[config.mk]
export PLATFORM = asap7
export DESIGN_NAME = serial_paralelo_rx
export DESIGN_NICKNAME = d
export VERILOG_FILES = /design/src/rtl/serial_paralelo_rx.sv
export SDC_FILE = /design/constraint.sdc
export NUM_CORES = 1
export LEC_CHECK = 0
export ABC_AREA = 1
export BUFFER_PORTS_ARGS = -buffer_cell BUFx2_ASAP7_75t_R
export CORE_MARGIN = 1
export CORE_UTILIZATION = 45
export CORNER = BC
export CTS_CLUSTER_SIZE = 14
export DETAILED_ROUTE_END_ITERATION = 6
export HOLD_SLACK_MARGIN = 8.0
export PLACE_DENSITY = 0.67
export SETUP_SLACK_MARGIN = 30.0
export SYNTH_ARGS = -nofsm -noshare
export SYNTH_HDL_FRONTEND = slang
export SYNTH_SLANG_ARGS = --single-unit
[constraint.sdc]
# times in ps, capacitances in fF
create_clock -name clk_32f -period 162 [get_ports clk_32f]
set_clock_uncertainty 5 [all_clocks]
set_input_delay 32.4 -clock clk_32f [delete_from_list [all_inputs] [get_ports clk_32f]]
set_output_delay 32.4 -clock clk_32f [all_outputs]
set_load 3 [all_outputs]
[src/rtl/serial_paralelo_rx.sv]
// Serial-to-parallel receive deserializer: comma hunt, lock, then byte delivery with strobe.
// Optional loss-of-alignment detection is compiled in with SERIAL_RX_LOSS_DETECT_EN.

module serial_paralelo_rx #(
    parameter logic [7:0]  COMMA      = 8'hBC,
    parameter int unsigned LOCK_COUNT = 4,
    parameter int unsigned MAX_GAP    = 16
) (
    input  logic       clk_32f,
    input  logic       reset,
    input  logic       data_in,
    output logic [7:0] data_out,
    output logic       valid_out,
    output logic       byte_strobe,
    output logic       active
);

    // state    | meaning
    // SEARCH   | sliding-window hunt for a comma on any bit offset
    // LOCKING  | byte phase fixed, counting consecutive boundary commas
    // ALIGNED  | locked, bytes delivered at every boundary
    typedef enum logic [1:0] {SEARCH, LOCKING, ALIGNED} state_t;

    localparam logic [3:0] LOCK_LIM = 4'(LOCK_COUNT);

    state_t     state;
    state_t     state_nxt;
    // Only seven history bits are needed: the window always includes data_in.
    logic [6:0] sr;
    logic [7:0] w;
    logic [2:0] bit_cnt;
    logic [3:0] comma_run;
    logic       is_comma;
    logic       boundary;
    logic       gap_hit;

    assign w        = {sr, data_in};
    assign is_comma = (w == COMMA);
    assign boundary = (bit_cnt == 3'd7);

`ifdef SERIAL_RX_LOSS_DETECT_EN
    localparam logic [7:0] GAP_LIM = 8'(MAX_GAP);
    logic [7:0] gap_cnt;

    assign gap_hit = (state == ALIGNED) && boundary && !is_comma
                     && ((gap_cnt + 8'd1) == GAP_LIM);

    always_ff @(posedge clk_32f or posedge reset) begin
        if (reset) begin
            gap_cnt <= 8'd0;
        end else if (state != ALIGNED) begin
            gap_cnt <= 8'd0;
        end else if (boundary) begin
            if (is_comma || gap_hit) begin
                gap_cnt <= 8'd0;
            end else begin
                gap_cnt <= gap_cnt + 8'd1;
            end
        end
    end
`else
    assign gap_hit = 1'b0;
`endif

    always_ff @(posedge clk_32f or posedge reset) begin
        if (reset) begin
            state <= SEARCH;
        end else begin
            state <= state_nxt;
        end
    end

    always_comb begin
        state_nxt = state;
        case (state)
            SEARCH: begin
                if (is_comma) begin
                    state_nxt = (LOCK_LIM == 4'd1) ? ALIGNED : LOCKING;
                end
            end
            LOCKING: begin
                if (boundary) begin
                    if (!is_comma) begin
                        state_nxt = SEARCH;
                    end else if ((comma_run + 4'd1) == LOCK_LIM) begin
                        state_nxt = ALIGNED;
                    end
                end
            end
            ALIGNED: begin
                if (gap_hit) begin
                    state_nxt = SEARCH;
                end
            end
            default: state_nxt = SEARCH;
        endcase
    end

    always_comb begin
        active = (state == ALIGNED);
    end

    always_ff @(posedge clk_32f or posedge reset) begin
        if (reset) begin
            sr        <= 7'd0;
            bit_cnt   <= 3'd0;
            comma_run <= 4'd0;
        end else begin
            sr <= w[6:0];
            case (state)
                SEARCH: begin
                    if (is_comma) begin
                        bit_cnt   <= 3'd0;
                        comma_run <= 4'd1;
                    end
                end
                LOCKING: begin
                    bit_cnt <= bit_cnt + 3'd1;
                    if (boundary) begin
                        comma_run <= is_comma ? (comma_run + 4'd1) : 4'd0;
                    end
                end
                ALIGNED: begin
                    bit_cnt <= bit_cnt + 3'd1;
                    if (gap_hit) begin
                        comma_run <= 4'd0;
                    end
                end
                default: begin
                    bit_cnt   <= 3'd0;
                    comma_run <= 4'd0;
                end
            endcase
        end
    end

    // The byte that trips loss detection is still delivered; outputs drop on the following edge.
    always_ff @(posedge clk_32f or posedge reset) begin
        if (reset) begin
            data_out    <= 8'd0;
            valid_out   <= 1'b0;
            byte_strobe <= 1'b0;
        end else if (state == ALIGNED) begin
            byte_strobe <= boundary;
            if (boundary) begin
                data_out  <= w;
                valid_out <= !is_comma;
            end
        end else begin
            valid_out   <= 1'b0;
            byte_strobe <= 1'b0;
        end
    end

endmodule
; ---- Yosys cells after proc, flatten, opt, wreduce, memory -nomap -nowiden
; Index checks and enable logic that the tools add are counted.
[totals]
ramBits = 0
latch_bits = 0
word_cells = 39
memories = 0
regBits = 26
rom_bits = 0
output_inout_bits = 11
[classes]
n_reduce_logical = 6
order_cmp = 0
n_bitwise = 1
shift = 0
muxes = 14
n_eq_ne = 9
n_mul = 0
n_addsub = 2
div_mod_pow = 0
[ops]
columns = operator, count
row1 = two-way mux 4 bit, 3
row2 = case mux 4 bit (3 select lines), 1
row3 = equality test 8 bit (second input constant), 1
row4 = two-way mux 2 bit, 4
row5 = case mux 2 bit (3 select lines), 1
row6 = case mux 3 bit (2 select lines), 1
row7 = adder 4 x 1 -> 4 bit (second input constant), 1
row8 = equality test 4 x 3 -> 1 bit (second input constant), 1
row9 = inequality test 2 bit (second input constant), 2
row10 = AND reduction 4 bit, 1
row11 = adder 3 x 1 -> 3 bit (second input constant), 1
row12 = equality test 3 bit (second input constant), 1
row13 = two-way mux 1 bit, 3
row14 = two-way mux 3 bit, 1
row15 = inequality test 3 bit (second input constant), 1
row16 = AND reduction 3 bit, 1
row17 = equality test 2 x 1 -> 1 bit (second input constant), 1
row18 = equality test 2 bit (second input constant), 1
row19 = logical NOT 2 bit, 1
row20 = inequality test 2 x 1 -> 1 bit (second input constant), 1
row21 = AND reduction 2 bit, 1
row22 = OR reduction 2 bit, 1
row23 = logical NOT 1 bit, 1
row24 = NOT 1 bit, 1

; ---- Depth between registers and ports, before layout
; Gate-level depths: netlist of run 1.
[logic_depth]
word_depth = 6
depth_mapped = 8
depth_no_buf = 8

; ---- Worst setup path before layout of run 1
; No wires, ideal clock.
[synth_timing]
path_type = register to register
startpoint = register bit_cnt[0]
endpoint = register state[1]
stages_incl_launch_ff = 7
path_slack_ps = -8.2
t_arrival_ps = 149.9
t_required_ps = 141.7
n_path_buf = 0
path_cell_list = DFFASRHQNx1 -> NOR3x2 -> OAI21x1 -> INVx2 -> NAND2x2 -> NOR2x1 -> AOI21x1
[synth_via]
elab_chain_cells = 3
[synth_rtl]
columns = element, line
row1 = "start, declared", 31  ; logic [2:0] bit_cnt;
row2 = "start signal, assigned", 118  ; bit_cnt <= bit_cnt + 3'd1;
row3 = "start signal, assigned", 124  ; bit_cnt <= bit_cnt + 3'd1;
row4 = equality test 3 bit, 39  ; assign boundary = (bit_cnt == 3'd7);
row5 = inequality test 2 bit (no source line), n/a
row6 = AND reduction 4 bit (no source line), n/a
row7 = "end signal, assigned", 69  ; state <= state_nxt;
row8 = "end, declared", 26  ; state_t state;
; Every way passes these cells.
; A chain may end at the register's enable or synchronous reset.

; ---- Worst setup path in the final report of run 1
[layout_timing]
startpoint = register state[0]
endpoint = output port active
[layout_via]
elab_chain_cells = 1
[layout_rtl]
columns = element, line
row1 = equality test 2 bit, 100  ; active = (state == ALIGNED);
row2 = "end, declared", 15  ; output logic active
; Every way passes these cells.

==> results of run 1 <==
[flip-flops by register name (all words and copies together) (netlist names)]
name and count:
sr 7, valid_out 1, state 2, byte_strobe 1, comma_run 4, bit_cnt 3
data_out 8
[cell families (layout without fill, tap and decap cells)]
| group | Yosys count | after routing |
|---|---|---|
| and+or+nand+nor | 45 | 46 |
| AOI/OAI and AO/OA | 27 | 27 |
| other | 1 | 26 |
| DFF | 26 | 26 |
| xor gates and xnor gates | 3 | 3 |
| buffers and inverters | 30 | 79 |
[how the worst max path moves through the flow]
| stage | startpoint | to | depth (start not counted) |
|---|---|---|---|
| floorplan | state[0] | state[1] | 7 |
| global placement | state[1] | state[1] | 7 |
| detailed placement | state[1] | state[1] | 7 |
| CTS | state[0] | active | 4 |
| global route | state[0] | active | 4 |
| finish | state[0] | active | 4 |
[layer usage]
metal  up-vias  wire, µm
M6           0         0
M3          42       165
M2         692       119
M4          12        16
M5           0        11
M1         524         -
M7           -         0
[placed cells by master (no fill, tap or decap), types with 2 or more instances in the layout]
master / Yosys / final
INVx1: 24 / 22
AO21x1: 11 / 11
INVx2: 1 / 3
AND3x1: 2 / 2
TIEHIx1: 1 / 26
NOR2x1: 20 / 19
NAND2x1: 15 / 11
XOR2x2: 3 / 3
INVx3: 3 / 4
DFFASRHQNx1: 26 / 26
BUFx3: 0 / 39
BUFx6f: 1 / 2
AOI21x1: 5 / 5
NAND3x1: 2 / 2
BUFx2: 0 / 8
OAI21x1: 6 / 6
NAND2x2: 3 / 8
[tightest hold or removal path, cell delays in order]
cell   delay [ps]
BUFx2          11
BUFx2          16
BUFx2          14
[area by class of cell]
type                    instances  share of cell area, %
flip-flops and latches         26                  36.96
multi-input cells              76                  31.71
repair buffers                 46                  15.25
inverters                      29                  5.467
well taps                      48                  5.249
tie cells                      26                  4.265
clock buffers                   3                 0.8201
clock inverters                 1                 0.2734
[repair_timing]
| item | 4_1_cts | 5_1_grt |
|---|---|---|
| resized for setup | 16 | 5 |
| endpoints found under the setup margin | 30 | 30 |
| cloned | 1 | 0 |
| hold buffers | 3 | 0 |
| pin swaps | 10 | 7 |
| setup buffers | 14 | 4 |
| hold endpoints to repair | 17 | 0 |
[per-stage QoR]
| step | setup slack, ps | util, % | cell area [µm²] | cells |
|---|---|---|---|---|
| floorplan | -5.286 | - | 20.62 | 157 |
| global placement | 3.410 | 56.37 | 23.87 | 229 |
| detailed placement | 0.01216 | 56.37 | 23.87 | 229 |
| CTS | -10.35 | 61.60 | 26.08 | 251 |
| global route | -15.02 | 62.98 | 26.67 | 255 |
| finish | -9.224 | 62.98 | 26.67 | 255 |
[report_power, final]
| group | internal, mW | switching [mW] | total [mW] |
|---|---|---|---|
| clock | 0.0292 | 0.0754 | 0.105 |
| combinational | 0.0206 | 0.0281 | 0.0487 |
| sequential | 0.190 | 0.00494 | 0.195 |
==> reports/metrics.cfg, run 1 <==
[synth]
synthTopCellsByArea=DFFASRHQNx1, NOR2x1, NAND2x1, INVx1, AO21x1
synth_area_um2=19.39
synth_comb_area_leader=simple AND/OR/NAND/NOR gates
yosys-top-cells-count=DFFASRHQNx1, INVx1, NOR2x1
yosysSeqAreaShare_pct=50.83
synth_compound_area_share_pct=15.26
synth_seq_cells=26
synth_most_common_cell=DFFASRHQNx1
syn_avg_cell_area_um2=0.1469
synth_top_flop_cell=DFFASRHQNx1
synth.distinct_cells=24
yosysTopAreaCell=DFFASRHQNx1
ys_warn_count=1
synth_xor_area_share_pct=2.481
synth-simple-area-share_pct=23.08
synthArstFlopShare_pct=100.0
synth_cells=132
synth_top_area_share_pct=50.83
synth_fa_ha_area_share_pct=0

[detailed_routing]
wl_per_cell_um=1.224
dr.pass1.iters=2
vias_per_cell=4.980
drcViolationCount=0
final_antenna_net_count=0
drt_first_iter_violations=18
num_vias=1270
totalWireLength_um=312

[sta]
drv_slew=0
grt_setup_unrepaired=true
max_freq_ghz=5.840
period_share_pct=105.7
setup_viol=11
worst_pin_slew_ps=59.30
period_needed_ps=171.2
holdWs_ps=14.73
fin_setup_tns_ps=-31.50
slew-limit-headroom_pct=81.47
hold_violations=0
fin_ws_ps=-9.224

[final_layout]
fin_nets=211
seq_area_um2=9.856
layout-area-overhead-vs-synth_pct=37.52
nFillCells=226
multi_input_area_um2=8.456
antennaDiodeCount=0
final_layout_size_suffix_gt1_share_pct=36.23

[clock_tree]
htreeDepth=1
cts-root-buf=BUFx2
cts_made_buffers=3
clk_pin_slew_ps=34
clock_path_buffers=2
cts_sinks=26
cts_tree=done
clkLatencyLatePin_ps=38

[status]
outcome=finished, violations left
violations=setup timing

[min_path]
holdPathEnd=sr[0]
holdPathStages=3
hold_class=in -> reg
min_from=data_in

[floorplan]
io-pin-count=14
die_y_um=8.564
core_area_um2=42.34
num_rows=24
die_x_um=8.564
start_util_pct=45.80
die_area_um2=73.34

[placed_design]
portBuffers=13
place_congestion=0.4963
hpwl_um=228.1

[global_route]
gr-max-usage-layer=M3
grt_use_m3_pct=11.94
grt_max_degree=27
overflow=0
grt_use_total_pct=5.606
m4_usage_pct=1.042
use_m2_pct=11.84
grt_pass1_vias=1273
grt_pass1_wl_um=537

[power_and_ir_drop]
p_leak_nw=15.35
p_per_area_mw_per_mm2=13050
fin_total_pwr_mw=0.3480
peakVddDrop_mv=3.239

[setup_path]
cp_slowest_stage_delay_ps=48
path_cells=BUFx3 > NAND2x2 > INVx5 > BUFx6f
r2r_slack_ps=-6
cp-start-kind=register
required_ps=125
critPathTopFamily=flip-flops
critical_path_buf_inv_count=3
cp_max_fo=2
reg2regPathDepth=8
end_kind=primary output
reg2reg_to=state[1]
critPathArrivalTime_ps=134
crit_type=reg -> out
r2r_start=state[0]
critPathSlowestCell=DFFASRHQNx1

[run]
maxCapViolCount=0

Note: power is estimated with default switching activity, not from simulation.
==> inputs of run 2 (changes only) <==
Settings changed: SKIP_CTS_REPAIR_TIMING set to 1.
==> run 2 against run 1 <==
Net effect:
- the run still ends with setup timing unresolved
- global-route usage down 0.49 points
- first-iteration DRC count down 11%
- combinational power down 5.5%
- wire length down 2.9%
- largest power group unchanged
==> reports/metrics.cfg, run 2 (same netlist as run 1, synthesis figures left out) <==
[status]
outcome=finished, violations left  ; unchanged
violations=setup timing  ; unchanged

[final_layout]
reg_top3=data_out (8), sr (7), comma_run (4)  ; unchanged
final_cell_mix=BUFx3, DFFASRHQNx1, TIEHIx1  ; unchanged
fin_nets=209  ; was 211
largest_register_ffs=8  ; unchanged
layout-area-overhead-vs-synth_pct=35.42  ; was 37.52%
final_layout_size_suffix_gt1_share_pct=34.15  ; was 36.23%
top_register=data_out  ; unchanged
final_core_util_pct=62.02  ; was 62.98%
antennaDiodeCount=0  ; unchanged
final_common_cell=BUFx3  ; unchanged

[sta]
fin_ws_ps=-10.02  ; was -9.224 ps
worst_pin_slew_ps=59.31  ; was 59.30 ps
period_share_pct=106.2  ; was 105.7%
setup_viol=8  ; was 11
hold_violations=0  ; unchanged
holdWs_ps=14.43  ; was 14.73 ps
max_freq_ghz=5.813  ; was 5.840 GHz
grt_setup_unrepaired=true  ; unchanged
drv_slew=0  ; unchanged
period_needed_ps=172.0  ; was 171.2 ps
slew-limit-headroom_pct=81.47  ; about the same

[setup_path]
required_ps=125  ; about the same
path_cells=BUFx3 > NAND2x2 > INVx5 > BUFx6f  ; unchanged
crit_type=reg -> out  ; unchanged
end_kind=primary output  ; unchanged
critPathSlowestCell=DFFASRHQNx1  ; unchanged
cp-start-kind=register  ; unchanged
cp_slowest_stage_delay_ps=48  ; about the same
critPathArrivalTime_ps=135  ; was 134 ps
cp_max_fo=3  ; was 2

[global_route]
grt_use_total_pct=5.120  ; was 5.606%
overflow=0  ; unchanged
grt_max_degree=27  ; unchanged
grt_pass1_wl_um=493  ; was 537 µm
grt_pass1_vias=1164  ; was 1273

[clock_tree]
clkLatencyLatePin_ps=38  ; about the same
cts_made_buffers=3  ; unchanged
htreeDepth=1  ; unchanged
clock_path_buffers=2  ; unchanged
clk_pin_slew_ps=34  ; about the same
cts-root-buf=BUFx2  ; unchanged
cts_sinks=26  ; unchanged
cts_tree=done  ; unchanged

[run]
maxCapViolCount=0  ; unchanged

[power_and_ir_drop]
p_per_area_mw_per_mm2=13120  ; was 13050 mW/mm²
peakVddDrop_mv=3.188  ; was 3.239 mV
p_leak_nw=14.86  ; was 15.35 nW
fin_total_pwr_mw=0.3446  ; was 0.3480 mW

[floorplan]
start_util_pct=45.80  ; unchanged
die_x_um=8.564  ; unchanged
io-pin-count=14  ; unchanged
die_area_um2=73.34  ; unchanged
die_y_um=8.564  ; unchanged
num_rows=24  ; unchanged
core_area_um2=42.34  ; unchanged

[detailed_routing]
wl_per_cell_um=1.198  ; was 1.224 µm
num_vias=1257  ; was 1270
final_antenna_net_count=0  ; unchanged
drt_first_iter_violations=16  ; was 18
drcViolationCount=0  ; unchanged
vias_per_cell=4.968  ; was 4.980
dr.pass1.iters=2  ; unchanged
totalWireLength_um=303  ; was 312 µm

[placed_design]
portBuffers=13  ; unchanged
place_congestion=0.4963  ; unchanged
hpwl_um=228.1  ; unchanged

[min_path]
hold_class=in -> reg  ; unchanged

run 2: cell types whose count changed in the layout (fill, tap and decap cells not counted), sizes merged:
cell and change:
BUF -2
run 2: area by class of cell:
type | instances | area, µm²
clock buffers | 3 | 0.2187
clock inverters | 1 | 0.07290
fillers | 218 | 16.08
inverters | 29 | 1.458
multi-input cells | 76 | 8.281
flip-flops and latches | 26 | 9.856
well taps | 48 | 1.400
tie cells | 26 | 1.137
repair buffers | 44 | 3.835
run 2: metal layers:
layer	routed length (µm)	part of all wire (%)	up-vias	GRT usage, %
M3	156	51	31	10.30
M7	0	0	-	0
M5	11	3.6	0	2.299
M6	0	0	0	0
M1	-	-	520	-
M4	10	3.3	12	1.097
M2	125	41	694	11.24
run 2: critical path, delay by kind of cell (launching register included):
kind          cells  cell delay (ps)
simple gates      1               12
flops             1               48
buf+inv           3               37
run 2: path summary, 6_finish.rpt:
check                           startpoint            to  slack, ps  depth (start not counted)
worst max-delay path              state[0]        active        -10                          4
worst min-delay path               data_in         sr[0]         14                          3
worst max register to register    state[1]      state[1]         -7                          8
worst min register to register       sr[5]         sr[6]         33                          1
max in group asynchronous            reset  comma_run[1]        114                          4
min in group asynchronous            reset   data_out[2]         18                          4
run 2: power by group:
group | switching [mW] | internal [mW]
registers | 0.00494 | 0.190
clock network | 0.0748 | 0.0291
logic | 0.0270 | 0.0190
total | 0.107 | 0.238
run 2: through the flow:
| stage | cell area (µm²) | setup TNS (ps) | setup slack [ps] | std cells |
|---|---|---|---|---|
| final | 26.26 | -30.18 | -10.02 | 253 |
| after global routing | 26.26 | -79.91 | -16.19 | 253 |
| after CTS | 24.16 | -30.11 | -24.96 | 233 |
| after detailed placement | 23.87 | 0 | 0.01216 | 229 |
| after global placement | 23.87 | 0 | 3.410 | 229 |
| after floorplan | 20.62 | -18.72 | -5.286 | 157 |
==> inputs of run 3 (changes only) <==
Settings changed: HOLD_SLACK_MARGIN 8.0 to 10.0, REMOVE_ABC_BUFFERS set to 1.
==> run 3 against run 2 <==
Net effect:
- sequential power about the same
- critical path depth up 1
- register-to-register slack about the same
- non-clock buffer count up 14
- design area up 6.1%
- sequential share of layout area down 2.2 points
- the run still ends with setup timing unresolved
==> reports/metrics.cfg, run 3 (same netlist as run 1, synthesis figures left out) <==
[final_layout]
largest_register_ffs=8  ; unchanged
fin_nets=223  ; was 209
reg_top3=data_out (8), sr (7), comma_run (4)  ; unchanged
final_common_cell=BUFx3  ; unchanged
final_layout_size_suffix_gt1_share_pct=39.27  ; was 34.15%
antennaDiodeCount=0  ; unchanged
finalInstanceArea_um2=27.86  ; was 26.26 µm²
layout-area-overhead-vs-synth_pct=43.69  ; was 35.42%
top_register=data_out  ; unchanged
final_cell_mix=BUFx3, DFFASRHQNx1, TIEHIx1  ; unchanged

[clock_tree]
cts_sinks=26  ; unchanged
clkLatencyLatePin_ps=38  ; about the same
cts_tree=done  ; unchanged
cts-root-buf=BUFx2  ; unchanged
htreeDepth=1  ; unchanged
clk_pin_slew_ps=33  ; was 34 ps
clock_path_buffers=2  ; unchanged
cts_made_buffers=3  ; unchanged

[setup_path]
critPathSlowestCell=DFFASRHQNx1  ; unchanged
r2r_slack_ps=-7  ; about the same
cp_max_fo=3  ; unchanged
cp-start-kind=register  ; unchanged
critical_path_buf_inv_count=4  ; was 3
cp_slowest_stage_delay_ps=57  ; was 48 ps
reg2reg_to=state[1]  ; unchanged
reg2regPathDepth=7  ; was 8
critPathMostFrequentCell=BUFx6f
critPathArrivalTime_ps=157  ; was 135 ps
required_ps=125  ; about the same
path_cells=NAND2x2 > BUFx6f > INVx5 > BUFx6f > BUFx6f  ; was BUFx3 > NAND2x2 > INVx5 > BUFx6f
end_kind=primary output  ; unchanged
crit_type=reg -> out  ; unchanged
critPathTopFamily=flip-flops  ; unchanged
r2r_start=state[0]  ; was state[1]

[sta]
fin_ws_ps=-32.33  ; was -10.02 ps
period_share_pct=120.0  ; was 106.2%
period_needed_ps=194.3  ; was 172.0 ps
setup_viol=14  ; was 8
hold_violations=0  ; unchanged
grt_setup_unrepaired=true  ; unchanged
max_freq_ghz=5.146  ; was 5.813 GHz
drv_slew=0  ; unchanged
worst_pin_slew_ps=69.56  ; was 59.31 ps
slew-limit-headroom_pct=78.26  ; was 81.47%

[min_path]
hold_class=in -> async  ; was in -> reg

[detailed_routing]
drt_first_iter_violations=13  ; was 16
m2_length_um=124  ; was 125 µm
m4_length_um=17  ; was 10 µm
num_vias=1324  ; was 1257
totalWireLength_um=318  ; was 303 µm
dr.pass1.iters=2  ; unchanged
routed-wl-m3_um=168  ; was 156 µm
vias_per_cell=4.959  ; was 4.968
wl_per_cell_um=1.191  ; was 1.198 µm
final_antenna_net_count=0  ; unchanged
highest_layer=M5  ; unchanged
drcViolationCount=0  ; unchanged

[placed_design]
dpl_worst_slack_ps=-8.572  ; was 0.01216 ps
place_area_um2=24.99  ; was 23.87 µm²
hpwl_um=231.6  ; was 228.1 µm
portBuffers=13  ; unchanged
place_congestion=0.5182  ; was 0.4963

[global_route]
grt_use_total_pct=5.248  ; was 5.120%
grt_pass1_vias=1223  ; was 1164
grt_pass1_wl_um=509  ; was 493 µm
overflow=0  ; unchanged
grt_max_degree=27  ; unchanged

[floorplan]
die_y_um=8.564  ; unchanged
core_area_um2=42.34  ; unchanged
io-pin-count=14  ; unchanged
die_area_um2=73.34  ; unchanged
num_rows=24  ; unchanged
die_x_um=8.564  ; unchanged
start_util_pct=45.80  ; unchanged

[power_and_ir_drop]
fin_total_pwr_mw=0.3458  ; was 0.3446 mW
p_leak_nw=17.27  ; was 14.86 nW
p_per_area_mw_per_mm2=12410  ; was 13120 mW/mm²
peakVddDrop_mv=3.627  ; was 3.188 mV

[status]
violations=setup timing  ; unchanged
outcome=finished, violations left  ; unchanged

[run]
maxCapViolCount=0  ; unchanged

## run 3: cell count changes in the layout (fill, tap and decap cells not counted), sizes merged
cell,change
BUF,+14
## run 3: how the worst max path moves through the flow
stage,startpoint,endpoint,depth (start not counted)
final,state[0],active,5
after global routing,state[0],active,5
after CTS,state[1],active,6
after detailed placement,state[1],comma_run[0],6
after global placement,state[1],data_out[3],6
after floorplan,bit_cnt[0],state[1],6
## run 3: final cells by class
cell class	instances	area, µm²
Inverter	29	1.473
Clock buffer	3	0.2187
Sequential cell	26	9.856
Multi-Input combinational cell	76	8.296
Tap cell	48	1.400
Fill cell	210	14.48
Timing Repair Buffer	58	5.409
Tie cell	26	1.137
Clock inverter	1	0.07290
## run 3: report_power, final
| group | switching, mW | internal [mW] | total (mW) | leakage, nW |
|---|---|---|---|---|
| logic | 0.0271 | 0.0196 | 0.0468 | 14.0 |
| clock network | 0.0751 | 0.0292 | 0.104 | 0.179 |
| registers | 0.00501 | 0.190 | 0.195 | 3.08 |
## run 3: routing by layer
layer	vias up	track usage, %
M4	12	1.262
M2	715	11.11
M7	-	0
M1	549	-
M6	0	0
M3	48	11.14
M5	0	1.897
## run 3: worst min-delay path: cells and delay by family
kind	cells	cell delay, ps
buffers and inverters	4	54
## run 3: per-stage QoR
step | util (%) | setup TNS (ps) | instances | hold WS [ps]
floorplan | - | -12.48 | 156 | 17.43
CTS | 59.71 | -207.8 | 246 | -11.53
finish | 65.81 | -78.91 | 267 | 15.37
detailed placement | 59.02 | -86.98 | 242 | 33.77
global placement | 59.02 | -45.98 | 242 | 33.31
global route | 65.81 | -175.2 | 267 | 15.30
